### config.mk
export PLATFORM = asap7
export DESIGN_NAME = wb_port_arbiter
export DESIGN_NICKNAME = d
export VERILOG_FILES = /design/src/rtl/wb_pkg.sv /design/src/rtl/wb_mul_queue.sv /design/src/rtl/wb_port_arbiter.sv
export SDC_FILE = /design/constraint.sdc
export NUM_CORES = 1
export LEC_CHECK = 0
export ABC_AREA = 1
export BUFFER_PORTS_ARGS = -buffer_cell BUFx3_ASAP7_75t_R
export CELL_PAD_IN_SITES_DETAIL_PLACEMENT = 0
export CELL_PAD_IN_SITES_GLOBAL_PLACEMENT = 1
export CORE_MARGIN = 2.5
export CORE_UTILIZATION = 41
export CORNER = BC
export CTS_CLUSTER_DIAMETER = 8
export DETAILED_ROUTE_END_ITERATION = 8
export GPL_TIMING_DRIVEN = 0
export PLACE_DENSITY = 0.86
export SYNTH_ARGS = -nofsm -noshare
export SYNTH_HDL_FRONTEND = slang
export SYNTH_SLANG_ARGS = --single-unit
### constraint.sdc
# times in ps, capacitances in fF
create_clock -name clk -period 170 [get_ports clk]
set_input_delay 8.5 -clock clk [delete_from_list [all_inputs] [get_ports clk]]
set_output_delay 8.5 -clock clk [all_outputs]
set_load 5 [all_outputs]
### src/rtl/wb_pkg.sv
`default_nettype none
// +------------------------------------------------------------------------+
// | wb_pkg                                                                 |
// | Shared widths, arbiter FSM encoding and write-request bundle.          |
// | Revision: 1.0                                                          |
// +------------------------------------------------------------------------+
package wb_pkg;

  localparam int ADDR_W = 5;
  localparam int DATA_W = 32;

  typedef enum logic [0:0] {
    NORMAL = 1'b0,
    DRAIN  = 1'b1
  } wb_state_e;

  typedef struct packed {
    logic              wen;
    logic [ADDR_W-1:0] waddr;
    logic [DATA_W-1:0] wdata;
  } wb_req_t;

endpackage
`default_nettype wire

### src/rtl/wb_mul_queue.sv
`default_nettype none
// +------------------------------------------------------------------------+
// | wb_mul_queue                                                           |
// | Multiplier result FIFO with per-entry valid bit and address kill port. |
// | Revision: 1.0                                                          |
// +------------------------------------------------------------------------+
module wb_mul_queue #(
  parameter int ADDR_W  = 5,
  parameter int DATA_W  = 32,
  parameter int Q_DEPTH = 2
) (
  input  logic                       clk,
  input  logic                       rsta_n,
  input  logic                       push_i,
  input  logic                       push_kill_i,
  input  logic [ADDR_W-1:0]          push_waddr_i,
  input  logic [DATA_W-1:0]          push_wdata_i,
  input  logic                       pop_i,
  input  logic                       kill_i,
  input  logic [ADDR_W-1:0]          kill_addr_i,
  output logic [ADDR_W-1:0]          head_waddr_o,
  output logic [DATA_W-1:0]          head_wdata_o,
  output logic                       head_valid_o,
  output logic [$clog2(Q_DEPTH):0]   count_o
);
  import wb_pkg::*;

  localparam int C_PTR_W = $clog2(Q_DEPTH);
  localparam int C_CNT_W = C_PTR_W + 1;

  logic [ADDR_W-1:0]  addr_q [Q_DEPTH];
  logic [DATA_W-1:0]  data_q [Q_DEPTH];
  logic [Q_DEPTH-1:0] vld_q;
  logic [C_PTR_W-1:0] wr_ptr_q;
  logic [C_PTR_W-1:0] rd_ptr_q;
  logic [C_CNT_W-1:0] count_q;

  always_ff @(posedge clk or negedge rsta_n) begin
    if (!rsta_n) begin
      vld_q    <= '0;
      wr_ptr_q <= '0;
      rd_ptr_q <= '0;
      count_q  <= '0;
      for (int i = 0; i < Q_DEPTH; i++) begin
        addr_q[i] <= '0;
        data_q[i] <= '0;
      end
    end else begin
      // The slot being written is never occupied, so a push overrides any kill on it.
      for (int i = 0; i < Q_DEPTH; i++) begin
        if (push_i && (wr_ptr_q == C_PTR_W'(i))) begin
          vld_q[i]  <= !push_kill_i;
          addr_q[i] <= push_waddr_i;
          data_q[i] <= push_wdata_i;
        end else if (kill_i && (addr_q[i] == kill_addr_i)) begin
          vld_q[i] <= 1'b0;
        end
      end
      if (push_i) wr_ptr_q <= wr_ptr_q + 1'b1;
      if (pop_i)  rd_ptr_q <= rd_ptr_q + 1'b1;
      count_q <= count_q + C_CNT_W'(push_i) - C_CNT_W'(pop_i);
    end
  end

  assign head_waddr_o = addr_q[rd_ptr_q];
  assign head_wdata_o = data_q[rd_ptr_q];
  assign head_valid_o = vld_q[rd_ptr_q] && (count_q != '0);
  assign count_o      = count_q;

endmodule
`default_nettype wire

### src/rtl/wb_port_arbiter.sv
`default_nettype none
// +------------------------------------------------------------------------+
// | wb_port_arbiter                                                        |
// | Shares the register-file write port between MEM/WB and mul results.   |
// | Revision: 1.0                                                          |
// +------------------------------------------------------------------------+
module wb_port_arbiter #(
  parameter int DATA_W   = 32,
  parameter int ADDR_W   = 5,
  parameter int Q_DEPTH  = 2,
  parameter int MAX_WAIT = 4
) (
  input  logic                       clk,
  input  logic                       rsta_n,
  input  logic                       pipe_valid,
  input  logic                       pipe_wen,
  input  logic [ADDR_W-1:0]          pipe_waddr,
  input  logic [DATA_W-1:0]          pipe_wdata,
  output logic                       pipe_allow_in,
  input  logic                       mul_valid,
  output logic                       mul_ready,
  input  logic [ADDR_W-1:0]          mul_waddr,
  input  logic [DATA_W-1:0]          mul_wdata,
  output logic                       rf_wen,
  output logic [ADDR_W-1:0]          rf_waddr,
  output logic [DATA_W-1:0]          rf_wdata,
  output logic [$clog2(Q_DEPTH):0]   mul_pending
);
  import wb_pkg::*;

  localparam int                   C_CNT_W    = $clog2(Q_DEPTH) + 1;
  localparam int                   C_WAIT_W   = $clog2(MAX_WAIT + 1);
  localparam logic [C_CNT_W-1:0]   C_DEPTH    = C_CNT_W'(Q_DEPTH);
  localparam logic [C_WAIT_W-1:0]  C_MAX_WAIT = C_WAIT_W'(MAX_WAIT);

  wb_state_e           state_q, state_d;
  logic [C_WAIT_W-1:0] wait_q, wait_d;
  logic                rf_wen_q, rf_wen_d;
  logic [ADDR_W-1:0]   rf_waddr_q, rf_waddr_d;
  logic [DATA_W-1:0]   rf_wdata_q, rf_wdata_d;

  logic [ADDR_W-1:0]   w_head_waddr;
  logic [DATA_W-1:0]   w_head_wdata;
  logic                w_head_valid;
  logic [C_CNT_W-1:0]  w_count;
  logic [C_CNT_W-1:0]  w_count_next;
  logic                w_empty;
  logic                w_full;
  logic                w_enq;
  logic                w_pipe_write;
  logic                w_push_kill;
  logic                w_pop;
  logic                w_grant;
  logic [ADDR_W-1:0]   w_gaddr;
  logic [DATA_W-1:0]   w_gdata;

  assign w_empty       = (w_count == '0);
  assign w_full        = (w_count == C_DEPTH);
  assign pipe_allow_in = (state_q == NORMAL);
  assign mul_ready     = (w_count < C_DEPTH);
  assign w_enq         = mul_valid && mul_ready;
  assign w_pipe_write  = pipe_valid && pipe_allow_in && pipe_wen && (pipe_waddr != '0);
  // A pipe write is younger than any multiplier result arriving in the same cycle.
  assign w_push_kill   = w_pipe_write && (mul_waddr == pipe_waddr);
  assign w_count_next  = w_count + C_CNT_W'(w_enq) - C_CNT_W'(w_pop);

  wb_mul_queue #(
    .ADDR_W  (ADDR_W),
    .DATA_W  (DATA_W),
    .Q_DEPTH (Q_DEPTH)
  ) u_queue (
    .clk          (clk),
    .rsta_n       (rsta_n),
    .push_i       (w_enq),
    .push_kill_i  (w_push_kill),
    .push_waddr_i (mul_waddr),
    .push_wdata_i (mul_wdata),
    .pop_i        (w_pop),
    .kill_i       (w_pipe_write),
    .kill_addr_i  (pipe_waddr),
    .head_waddr_o (w_head_waddr),
    .head_wdata_o (w_head_wdata),
    .head_valid_o (w_head_valid),
    .count_o      (w_count)
  );

  always_comb begin
    w_pop   = 1'b0;
    w_grant = 1'b0;
    w_gaddr = '0;
    w_gdata = '0;
    if ((state_q == NORMAL) && w_pipe_write) begin
      w_grant = 1'b1;
      w_gaddr = pipe_waddr;
      w_gdata = pipe_wdata;
    end else if (!w_empty) begin
      // Killed heads are retired without using the port.
      w_pop   = 1'b1;
      w_grant = w_head_valid;
      w_gaddr = w_head_waddr;
      w_gdata = w_head_wdata;
    end
  end

  always_comb begin
    wait_d = wait_q;
    if (w_empty || w_pop) begin
      wait_d = '0;
    end else if (w_head_valid && (wait_q != C_MAX_WAIT)) begin
      wait_d = wait_q + 1'b1;
    end
  end

  always_comb begin
    state_d = state_q;
    case (state_q)
      NORMAL: begin
        if ((w_full && w_pipe_write && !w_pop) || (wait_d == C_MAX_WAIT)) begin
          state_d = DRAIN;
        end
      end
      DRAIN: begin
        if (w_count_next == '0) state_d = NORMAL;
      end
      default: state_d = NORMAL;
    endcase
  end

  always_comb begin
    rf_wen_d   = w_grant && (w_gaddr != '0);
    rf_waddr_d = w_grant ? w_gaddr : rf_waddr_q;
    rf_wdata_d = w_grant ? w_gdata : rf_wdata_q;
  end

  always_ff @(posedge clk or negedge rsta_n) begin
    if (!rsta_n) begin
      state_q    <= NORMAL;
      wait_q     <= '0;
      rf_wen_q   <= 1'b0;
      rf_waddr_q <= '0;
      rf_wdata_q <= '0;
    end else begin
      state_q    <= state_d;
      wait_q     <= wait_d;
      rf_wen_q   <= rf_wen_d;
      rf_waddr_q <= rf_waddr_d;
      rf_wdata_q <= rf_wdata_d;
    end
  end

  assign rf_wen      = rf_wen_q;
  assign rf_waddr    = rf_waddr_q;
  assign rf_wdata    = rf_wdata_q;
  assign mul_pending = w_count;

endmodule
`default_nettype wire

==> Word-level counts from Yosys, hierarchy flattened <==
Cells that the tools add are included.
{ "word_totals": {"latch_bits": 0, "memories": 0, "wordCells": 82, "romBits": 0, "ramBits": 0, "ff_bits": 122} }
{ "classes": {"n_div": 0, "add_sub_neg": 5, "bitwise": 3, "n_lt_le_gt_ge": 3, "eq_ne": 6, "multipliers": 0, "n_shift": 0, "mux": 25, "n_reduce_logical": 26} }
{ "ops": {"columns": ["operator", "n"], "rows": [
  ["two-way mux 32 bit", 5],
  ["two-way mux 5 bit", 5],
  ["== test 5 bit", 3],
  ["logical AND 1 bit", 15],
  ["two-way mux 1 bit", 12],
  ["nonzero test 5 bit", 2],
  ["two-way mux 3 bit", 2],
  ["nonzero test 2 bit", 3],
  ["zero test 2 bit", 2],
  ["adder 3 x 1 -> 3 bit (second input constant)", 1],
  ["== test 3 bit (second input constant)", 1],
  ["inequality test 3 bit (second input constant)", 1],
  ["adder 1 bit (second input constant)", 2],
  ["adder 2 x 1 -> 2 bit", 1],
  ["== test 2 bit (second input constant)", 1],
  [">= comparator 2 bit (second input constant)", 1],
  ["zero test 1 bit", 2],
  ["logical OR 1 bit", 2],
  ["< comparator 1 x 2 -> 1 bit (second input constant)", 1],
  ["< comparator 2 bit (second input constant)", 1],
  ["inverter 1 bit", 2],
  ["inverter 1 -> 2 bit", 1],
  ["case mux 1 bit (2 select lines)", 1],
  ["subtractor 2 x 1 -> 2 bit", 1]
]} }

==> Longest topological paths before layout <==
Gate-level depths: netlist of run 1.
{ "logic_depth": {"ltp_word": 12, "depth_mapped": 10, "mapped_depth_nobuf": 8} }

==> Modules after synthesis <==
Synthesis of run 1 repeated with hierarchy kept, for this count alone.
{ "hier_totals": {"cells_unflattened": 679, "area_unflattened_um2": 96.855} }
{ "by_module_without_submodules": {"columns": ["mod", "instances", "area_per_inst_um2", "cells_each", "seq_area_each_um2"], "rows": [
  ["wb_mul_queue", 1, 59.559, 407, 30.326],
  ["wb_port_arbiter", 1, 37.296, 272, 15.921]
]} }

==> Least setup slack after synthesis of run 1 <==
No wires, ideal clock.
{ "synth_timing": {"path_type": "reg2reg", "from": "register state_q", "to": "register rf_wdata_q[22], in the netlist rf_wdata[22]", "t_arrival_ps": 193.6, "path_stages_with_launch": 9, "n_path_buf": 2, "setup_slack_ps": -38.9, "required_time_ps": 154.7, "period_less_slack_ps": 208.9, "cell_sequence": "DFFASRHQNx1 > NAND3x1 > AOI21x1 > NOR2x2 > BUFx6f > BUFx12f > OAI21x1 > AO21x1 > OAI21x1"} }
{ "synth_between": {"elab_chain_cells": 6, "word_cells_on_any_way": 7, "classes_between": "mux (2); bitwise (1); reduce/logical (4)"} }
{ "synth_rtl": {"columns": ["element", "line_no", "rtl"], "rows": [
  ["start, declared", "wb_port_arbiter.sv:36", "wb_state_e state_q, state_d;"],
  ["start signal, assigned", "wb_port_arbiter.sv:143", "state_q <= state_d;"],
  ["inverter 1 bit *", null, null],
  ["logical AND 1 bit (3 in a row)", "wb_port_arbiter.sv:62", "assign w_pipe_write = pipe_valid && pipe_allow_in && pipe_wen && (pipe_waddr != '0);"],
  ["logical AND 1 bit *", "wb_port_arbiter.sv:92", "if ((state_q == NORMAL) && w_pipe_write) begin"],
  ["two-way mux 32 bit or two-way mux 1 bit (tied branches)", "wb_port_arbiter.sv:92", null],
  ["end signal, assigned", "wb_port_arbiter.sv:147", "rf_wdata_q <= rf_wdata_d;"],
  ["end, declared", "wb_port_arbiter.sv:40", "logic [DATA_W-1:0] rf_wdata_q, rf_wdata_d;"]
]} }
Mark *: on every way between the ends. The rest lies on a longest branch, timed or not.
A chain may end at the register's enable or synchronous reset.

==> Worst setup path in the final report of run 1 <==
{ "layout_timing": {"from": "register state_q", "to": "register rf_wdata_q[26], in the netlist rf_wdata[26]"} }
The elaborated chain is that of the path after synthesis.

==> results of run 1 <==
## power by group through the flow
stage	logic, uW	registers (uW)	clock network, uW
after floorplan	2590	2110	0
after global placement	3170	2140	0
after detailed placement	3200	2140	0
after CTS	3500	2110	1140
after global routing	3780	2140	1180
final	3620	2110	1130
## per-stage QoR
| step | hold slack (ps) | instance area, um2 | TNS [ps] | total power, uW | util (%) |
|---|---|---|---|---|---|
| CTS | -27.9 | 139 | -814 | 6750 | 60.2 |
| detailed placement | 12.4 | 116 | -1406 | 5340 | 50.4 |
| floorplan | -8.40 | 102 | -1295 | 4700 | - |
| global placement | 23.2 | 116 | -1385 | 5310 | 50.1 |
| finish | 3.32 | 144 | -752 | 6870 | 62.5 |
| global route | 0.613 | 144 | -1101 | 7100 | 62.5 |
## layer usage
metal	routed length (um)	vias to the layer above	share of wire, %	GRT usage [%]
M1	-	3154	-	-
M2	912	4317	36	15.7
M3	1250	498	50	14.8
M4	245	94	9.7	2.38
M5	118	2	4.7	2.34
M6	0	0	0	0
M7	0	-	0	0
## area by class of cell
type	count	area share, %
plain buffers	43	3.74
clock buffers	18	2.45
clock inverters	13	0.798
inverters	78	2.53
multi-input cells	442	29.9
flip-flops and latches	122	32.0
well taps	112	2.26
tie cells	122	3.70
repair buffers	406	22.6
## worst paths after layout
kind	cells past startpoint	slack, ps	startpoint	endpoint
max	8	-23	state_q	rf_wdata[26]
min	5	3	mul_valid	u_queue.count_o[1]
max reg2reg	8	-23	state_q	rf_wdata[26]
min reg2reg	1	38	rf_wdata[23]	rf_wdata[23]
max in group asynchronous	8	47	rsta_n	u_queue.data_q[49]
min in group asynchronous	6	10	rsta_n	rf_waddr[1]
## placed cells by master, fill, tap and decap left out, drive strengths merged, types with 8 or more instances in the layout
| master | instances |
|---|---|
| BUF | 467 |
| AO21 | 138 |
| DFFASRHQN | 122 |
| TIEHI | 122 |
| NOR2 | 117 |
| INV | 91 |
| OAI21 | 53 |
| NAND2 | 44 |
| AND2 | 29 |
| AND3 | 22 |
| AOI21 | 10 |
| XOR2 | 9 |
| XNOR2 | 8 |
## cell families after synthesis
kind of cell / count (synthesis) / synth area share [%]
other: 1 / 0.0454
XOR/XNOR: 17 / 2.83
AND/OR/NAND/NOR: 220 / 20.6
buffers and inverters: 121 / 7.63
flip-flops: 122 / 48.0
AO/OA/AOI/OAI: 205 / 20.8
## sequential cells by signal (all words and copies together), names as in the netlist
name              cells
u_queue.rd_ptr_q      1
wait_q                3
rf_wdata             32
rf_waddr              5
u_queue.addr_q       10
state_q               1
rf_wen                1
u_queue.data_q       64
u_queue.vld_q         2
u_queue.wr_ptr_q      1
u_queue.count_o       2
## timing repair
action | 4_1_cts | 5_1_grt
setup buffers | 11 | 6
resized for setup | 31 | 42
endpoints found under the setup margin | 53 | 95
endpoints found under the hold margin | 179 | 38
hold buffers | 219 | 46
pin swaps | 19 | 9
cloned | 2 | 2
## critical path: cells and delay by family (launching register included)
kind | cells | cell delay, ps
AOI/OAI and AO/OA | 4 | 56
DFF | 1 | 49
buffers and inverters | 2 | 34
and+or+nand+nor | 2 | 34
==> key figures, run 1 <==
Worst setup path
  – CP Capture Type: flop
  – Crit path max fanout: 6
  – Most Frequent Cell on Critical Path: OAI21x1
  – Req. time, crit path: 216 ps
  – Critical-path top delay cell: DFFASRHQNx1
  – CP Class: flop to flop
  – CP cell instances: NAND3x1 -> AOI21x1 -> NOR2x2 -> BUFx6f -> BUFx12f -> OAI21x1 -> AO21x1 -> OAI21x1
  – Max stage delay on crit path: 49 ps
  – Critical path launch point type: flop
  – Worst Path Arrival: 239 ps

Power
  – Clock power frac: approximately 17%
  – Pint: 4130 uW
  – Switching portion of total power: 39.8%
  – Pleak: 0.0751 uW
  – Cell Pwr Density: 47600 nW/um2
  – Reg power frac: just over 30%
  – Max VDD drop: 12.5 mV
  – Sw Pwr: ~2700 uW
  – Comb pwr share: around 53%

Die
  – Initial Util: a little over two fifths
  – Die X: 20.3 um
  – Row count: between 50 and 60
  – Full die area: about 410 um2
  – IO Count: approximately 120
  – Die Span Y: 20.3 um
  – Core Region: approximately 230 um2

Drt
  – DRC errors left: 0
  – Router iterations before antenna repair: 4
  – Via density: between 5 and 6
  – DR vias: ~8100
  – WL per Instance: roughly 1.9 um
  – DRT Wirelength: between 2 and 3 mm
  – Post-route ant nets: 0
  – DR iter-0 viols: ~120

STA
  – Worst Tran Pin Value: ~110 ps
  – Setup-failing EPs final: 43
  – Setup ws final: -23.2 ps
  – Max_slew headroom: 65.1%
  – Unrepaired setup endpoints after global routing: yes
  – Fin Clk Skew: 3.76 ps
  – Final Hold Viols: 0
  – Period utilisation layout: 114%
  – Max Slew Vio Count: 0
  – Fin crit period: around 190 ps
  – Max Fclk: between 5000 and 6000 MHz

Placement
  – DP Cell Count: between 1000 and 1500
  – GP Congestion: ~0.53
  – Dpl hpwl: 1.70 mm
  – I/O Buffers: about 120
  – Setup WS pre-CTS: -39.8 ps

Run status
  – Status: finished, violations left
  – Failing checks: setup timing

Yosys
  – Synthesis-stage register bit count: approximately 120
  – Gate Count Post-Synth: slightly below 700
  – Register area share after synthesis: between 40% and 50%
  – Leading area contributor after synthesis: DFFASRHQNx1
  – Most common cell in the netlist: AO21x1
  – Avg Inst Size Synth: approximately 0.14 um2
  – Post-synth top cells: 128 x AO21x1, 122 x DFFASRHQNx1, 114 x NOR2x1
  – Main area contributors after synthesis: DFFASRHQNx1 48%, AO21x1 12%, NOR2x1 10%
  – Top cell type's share of synthesized area: 48.0%
  – Yosys cell types: 28
  – Prevailing post-synth register cell: DFFASRHQNx1
  – Post-synthesis async set-or-reset flop share: 100%
  – Synthesized cell area: about 96 um2
  – Synth Warn #: 1

Worst hold path
  – Worst hold path class: primary input to flop

GRT
  – Largest net degree at the start of global routing: between 50 and 60
  – First-pass GRT wire length: between 3 and 4 mm
  – Overflow after GRT: 0
  – Number of global-route vias before repair: 7392
  – Gr usage total: just over 7%

Clocking
  – Clock Sinks: roughly 120
  – Clock Latency Late Sink: slightly above 60 ps
  – Clock transition at the registers of the reported paths: between 10 and 15 ps
  – Clk root buf: BUFx4
  – Max clock buf depth: 2
  – CTS tree: built
  – H-tree depth: 4
  – Num CTS Buffers: 17

Run
  – Maxcap violations: 0

Layout
  – Fraction of layout cells with a size suffix above 1: approximately 45%
  – Register area: 46.2 um2
  – Fillers: about 1200
  – Footprint of the multi-input gates: ~43 um2
  – P&R area growth vs syn: 49.8%
  – NumNets Final: ~1300
  – Final non-filler cell total: 1356
  – Antenna Cells: 0
Power figures use the tool's default switching activity.
==> run 2, diff against run 1 <==
==> constraint.sdc (replaced) <==
# times in ps, capacitances in fF
create_clock -name clk -period 170 [get_ports clk]
set_input_delay 25.5 -clock clk [delete_from_list [all_inputs] [get_ports clk]]
set_output_delay 25.5 -clock clk [all_outputs]
set_load 5 [all_outputs]
==> run 2 against run 1 <==
  * The flow still finishes with violations (setup timing)
  * Global-route usage fell by 0.16 points
  * Utilization fell by 2.7 points
  * Critical path depth did not move
  * Via count fell by 4.9%
  * Clock power barely moved
  * Hold slack got worse by 1.5 ps
  * Largest cell class unchanged
  * First-iteration DRC count fell by 11%
  * Sequential power barely moved
  * Die area did not move
==> key figures, run 2 (synthesized netlist as in run 1, its figures left out) <==
Run status
  – Status: finished, violations left (unchanged)
  – Failing checks: setup timing (unchanged)

Drt
  – WL per Instance: 1.89 um (was 1.87 um)
  – M3 wire len: 1.16 mm (was 1.25 mm)
  – Via density: 6.04 (was 5.95)
  – M2 wire length: 867 um (was 912 um)
  – M4 Wirelength: 223 um (was 245 um)
  – DRT Wirelength: 2.40 mm (was 2.53 mm)
  – DR vias: 7671 (was 8065)
  – DRC errors left: 0 (unchanged)
  – DR iter-0 viols: 109 (was 123)
  – Router iterations before antenna repair: 4 (unchanged)
  – Post-route ant nets: 0 (unchanged)

Layout
  – Final non-filler cell total: 1271 (was 1356)
  – Non-Filler Cell Area, Final: 138 um2 (was 144 um2)
  – Fraction of layout cells with a size suffix above 1: 40.5% (was 44.5%)
  – Commonest non-fill, non-tap cell in the layout: BUFx2 (unchanged)
  – Max reg flops: 64 (unchanged)
  – Most frequent cells in the layout: 180 x BUFx2, 148 x BUFx3, 128 x AO21x1 (was 274 x BUFx2, 140 x BUFx3, 128 x AO21x1)
  – P&R area growth vs syn: 43.5% (was 49.8%)
  – Antenna Cells: 0 (unchanged)
  – NumNets Final: 1226 (was 1311)
  – Biggest register: u_queue.data_q (unchanged)
  – Utilization after layout: 59.8% (was 62.5%)

STA
  – Max Fclk: 5180 MHz (about the same)
  – Fin crit period: 193 ps (about the same)
  – Worst Tran Pin Value: 118 ps (was 112 ps)
  – Max Slew Vio Count: 0 (unchanged)
  – Final Hold Viols: 0 (unchanged)
  – Setup-failing EPs final: 47 (was 43)
  – Fin Clk Skew: 3.82 ps (was 3.76 ps)
  – Unrepaired setup endpoints after global routing: yes (unchanged)
  – Period utilisation layout: 114% (about the same)
  – Max_slew headroom: 63.1% (was 65.1%)
  – Setup ws final: -23.1 ps (was -23.2 ps)

GRT
  – Largest net degree at the start of global routing: 59 (unchanged)
  – First-pass GRT wire length: 3.73 mm (was 3.84 mm)
  – Gr usage total: 7.06% (was 7.22%)
  – Number of global-route vias before repair: 7114 (was 7392)
  – Overflow after GRT: 0 (unchanged)

Power
  – Cell Pwr Density: 49400 nW/um2 (was 47600 nW/um2)
  – Pleak: 0.0717 uW (was 0.0751 uW)
  – Max VDD drop: 13.0 mV (was 12.5 mV)

Clocking
  – Num CTS Buffers: 17 (unchanged)
  – Max clock buf depth: 2 (unchanged)
  – CTS tree: built (unchanged)
  – Clock Sinks: 122 (unchanged)
  – Clk root buf: BUFx4 (unchanged)
  – H-tree depth: 4 (unchanged)
  – Clock transition at the registers of the reported paths: 11 ps (about the same)
  – Clock Latency Late Sink: 62 ps (about the same)

Worst setup path
  – Most Frequent Cell on Critical Path: OAI21x1 (unchanged)
  – Critical-path top delay cell: DFFASRHQNx1 (unchanged)
  – CP cell instances: NAND3x1 -> AOI21x1 -> NOR2x2 -> BUFx6f -> BUFx12f -> OAI21x1 -> AO21x1 -> OAI21x1 (unchanged)
  – Critical path launch point type: flop (unchanged)
  – Max stage delay on crit path: 49 ps (about the same)
  – Buf+Inv Stages, Crit Path: 2 (unchanged)
  – Req. time, crit path: 218 ps (was 216 ps)
  – CP Capture Type: flop (unchanged)
  – Crit path max fanout: 6 (unchanged)
  – CP Class: flop to flop (unchanged)
  – Family with the most delay on the worst path: compound AO/OA/AOI/OAI gates (unchanged)
  – Worst Path Arrival: 241 ps (was 239 ps)

Die
  – Die X: 20.3 um (unchanged)
  – Full die area: 413 um2 (unchanged)
  – Row count: 56 (unchanged)
  – Core Region: 231 um2 (unchanged)
  – IO Count: 121 (unchanged)
  – Initial Util: 41.7% (unchanged)
  – Die Span Y: 20.3 um (unchanged)

Placement
  – GP Congestion: 0.526 (unchanged)
  – DP Cell Count: 1040 (unchanged)
  – Dpl hpwl: 1.70 mm (unchanged)
  – Area after DPL: 116 um2 (unchanged)
  – Setup WS pre-CTS: -39.8 ps (unchanged)
  – I/O Buffers: 119 (unchanged)

Run
  – Maxcap violations: 0 (unchanged)

Worst hold path
  – Worst hold path class: primary input to flop (unchanged)
[run 2: worst paths after layout]
kind | startpoint | endpoint | slack (ps) | cells past startpoint
setup / recovery | state_q | rf_wdata[30] | -23 | 8
hold reg to reg | rf_wdata[23] | rf_wdata[23] | 38 | 1
max in group asynchronous | rsta_n | rf_wdata[18] | 87 | 6
hold / removal | pipe_wdata[13] | rf_wdata[13] | 2 | 5
setup reg to reg | state_q | rf_wdata[30] | -23 | 8
min in group asynchronous | rsta_n | rf_waddr[0] | 5 | 5
[run 2: where the power goes]
group          internal, uW  total (uW)  switching (uW)
Sequential             1730        2110             379
Combinational          1750        3580            1830
Clock                   629        1130             503
Total                  4120        6830            2710
[run 2: timing repair]
action	in CTS	in global routing
gates resized for setup	49	24
pin swaps	18	13
endpoints found under the hold margin	134	25
endpoints found under the setup margin	55	119
gates cloned	2	0
hold buffers	148	23
setup buffers	16	12
[run 2: worst reg2reg max path, stage delays in order, from the launching register on]
cell         delay, ps
DFFASRHQNx1         49
NAND3x1             21
AOI21x1             24
NOR2x2              15
BUFx6f              18
BUFx12f             17
OAI21x1             11
AO21x1              18
OAI21x1              6
[run 2: layout make-up]
cell class                 count  area (um2)
fill                        1218        92.9
sequential                   122        46.2
multi-input combinational    442        43.0
timing repair buffer         321        26.7
tie                          122        5.34
buffer                        43        5.26
inverter                      78        3.63
clock buffer                  18        3.54
tap                          112        3.27
clock inverter                13        1.15
[run 2: through the flow]
stage | setup TNS, ps | hold slack, ps | power (uW)
detailed placement | -1406 | 29.4 | 5340
global route | -1148 | 0.406 | 7070
global placement | -1385 | 37.7 | 5310
floorplan | -1295 | 8.60 | 4700
CTS | -834 | 0.130 | 6740
finish | -790 | 1.86 | 6830
[run 2: metal layers]
layer | vias to the layer above | track usage, % | part of all wire, %
M7 | - | 0 | 0
M6 | 0 | 0 | 0
M5 | 2 | 2.66 | 6.2
M4 | 92 | 2.27 | 9.3
M3 | 421 | 14.3 | 48
M2 | 4172 | 15.2 | 36
M1 | 2984 | - | -
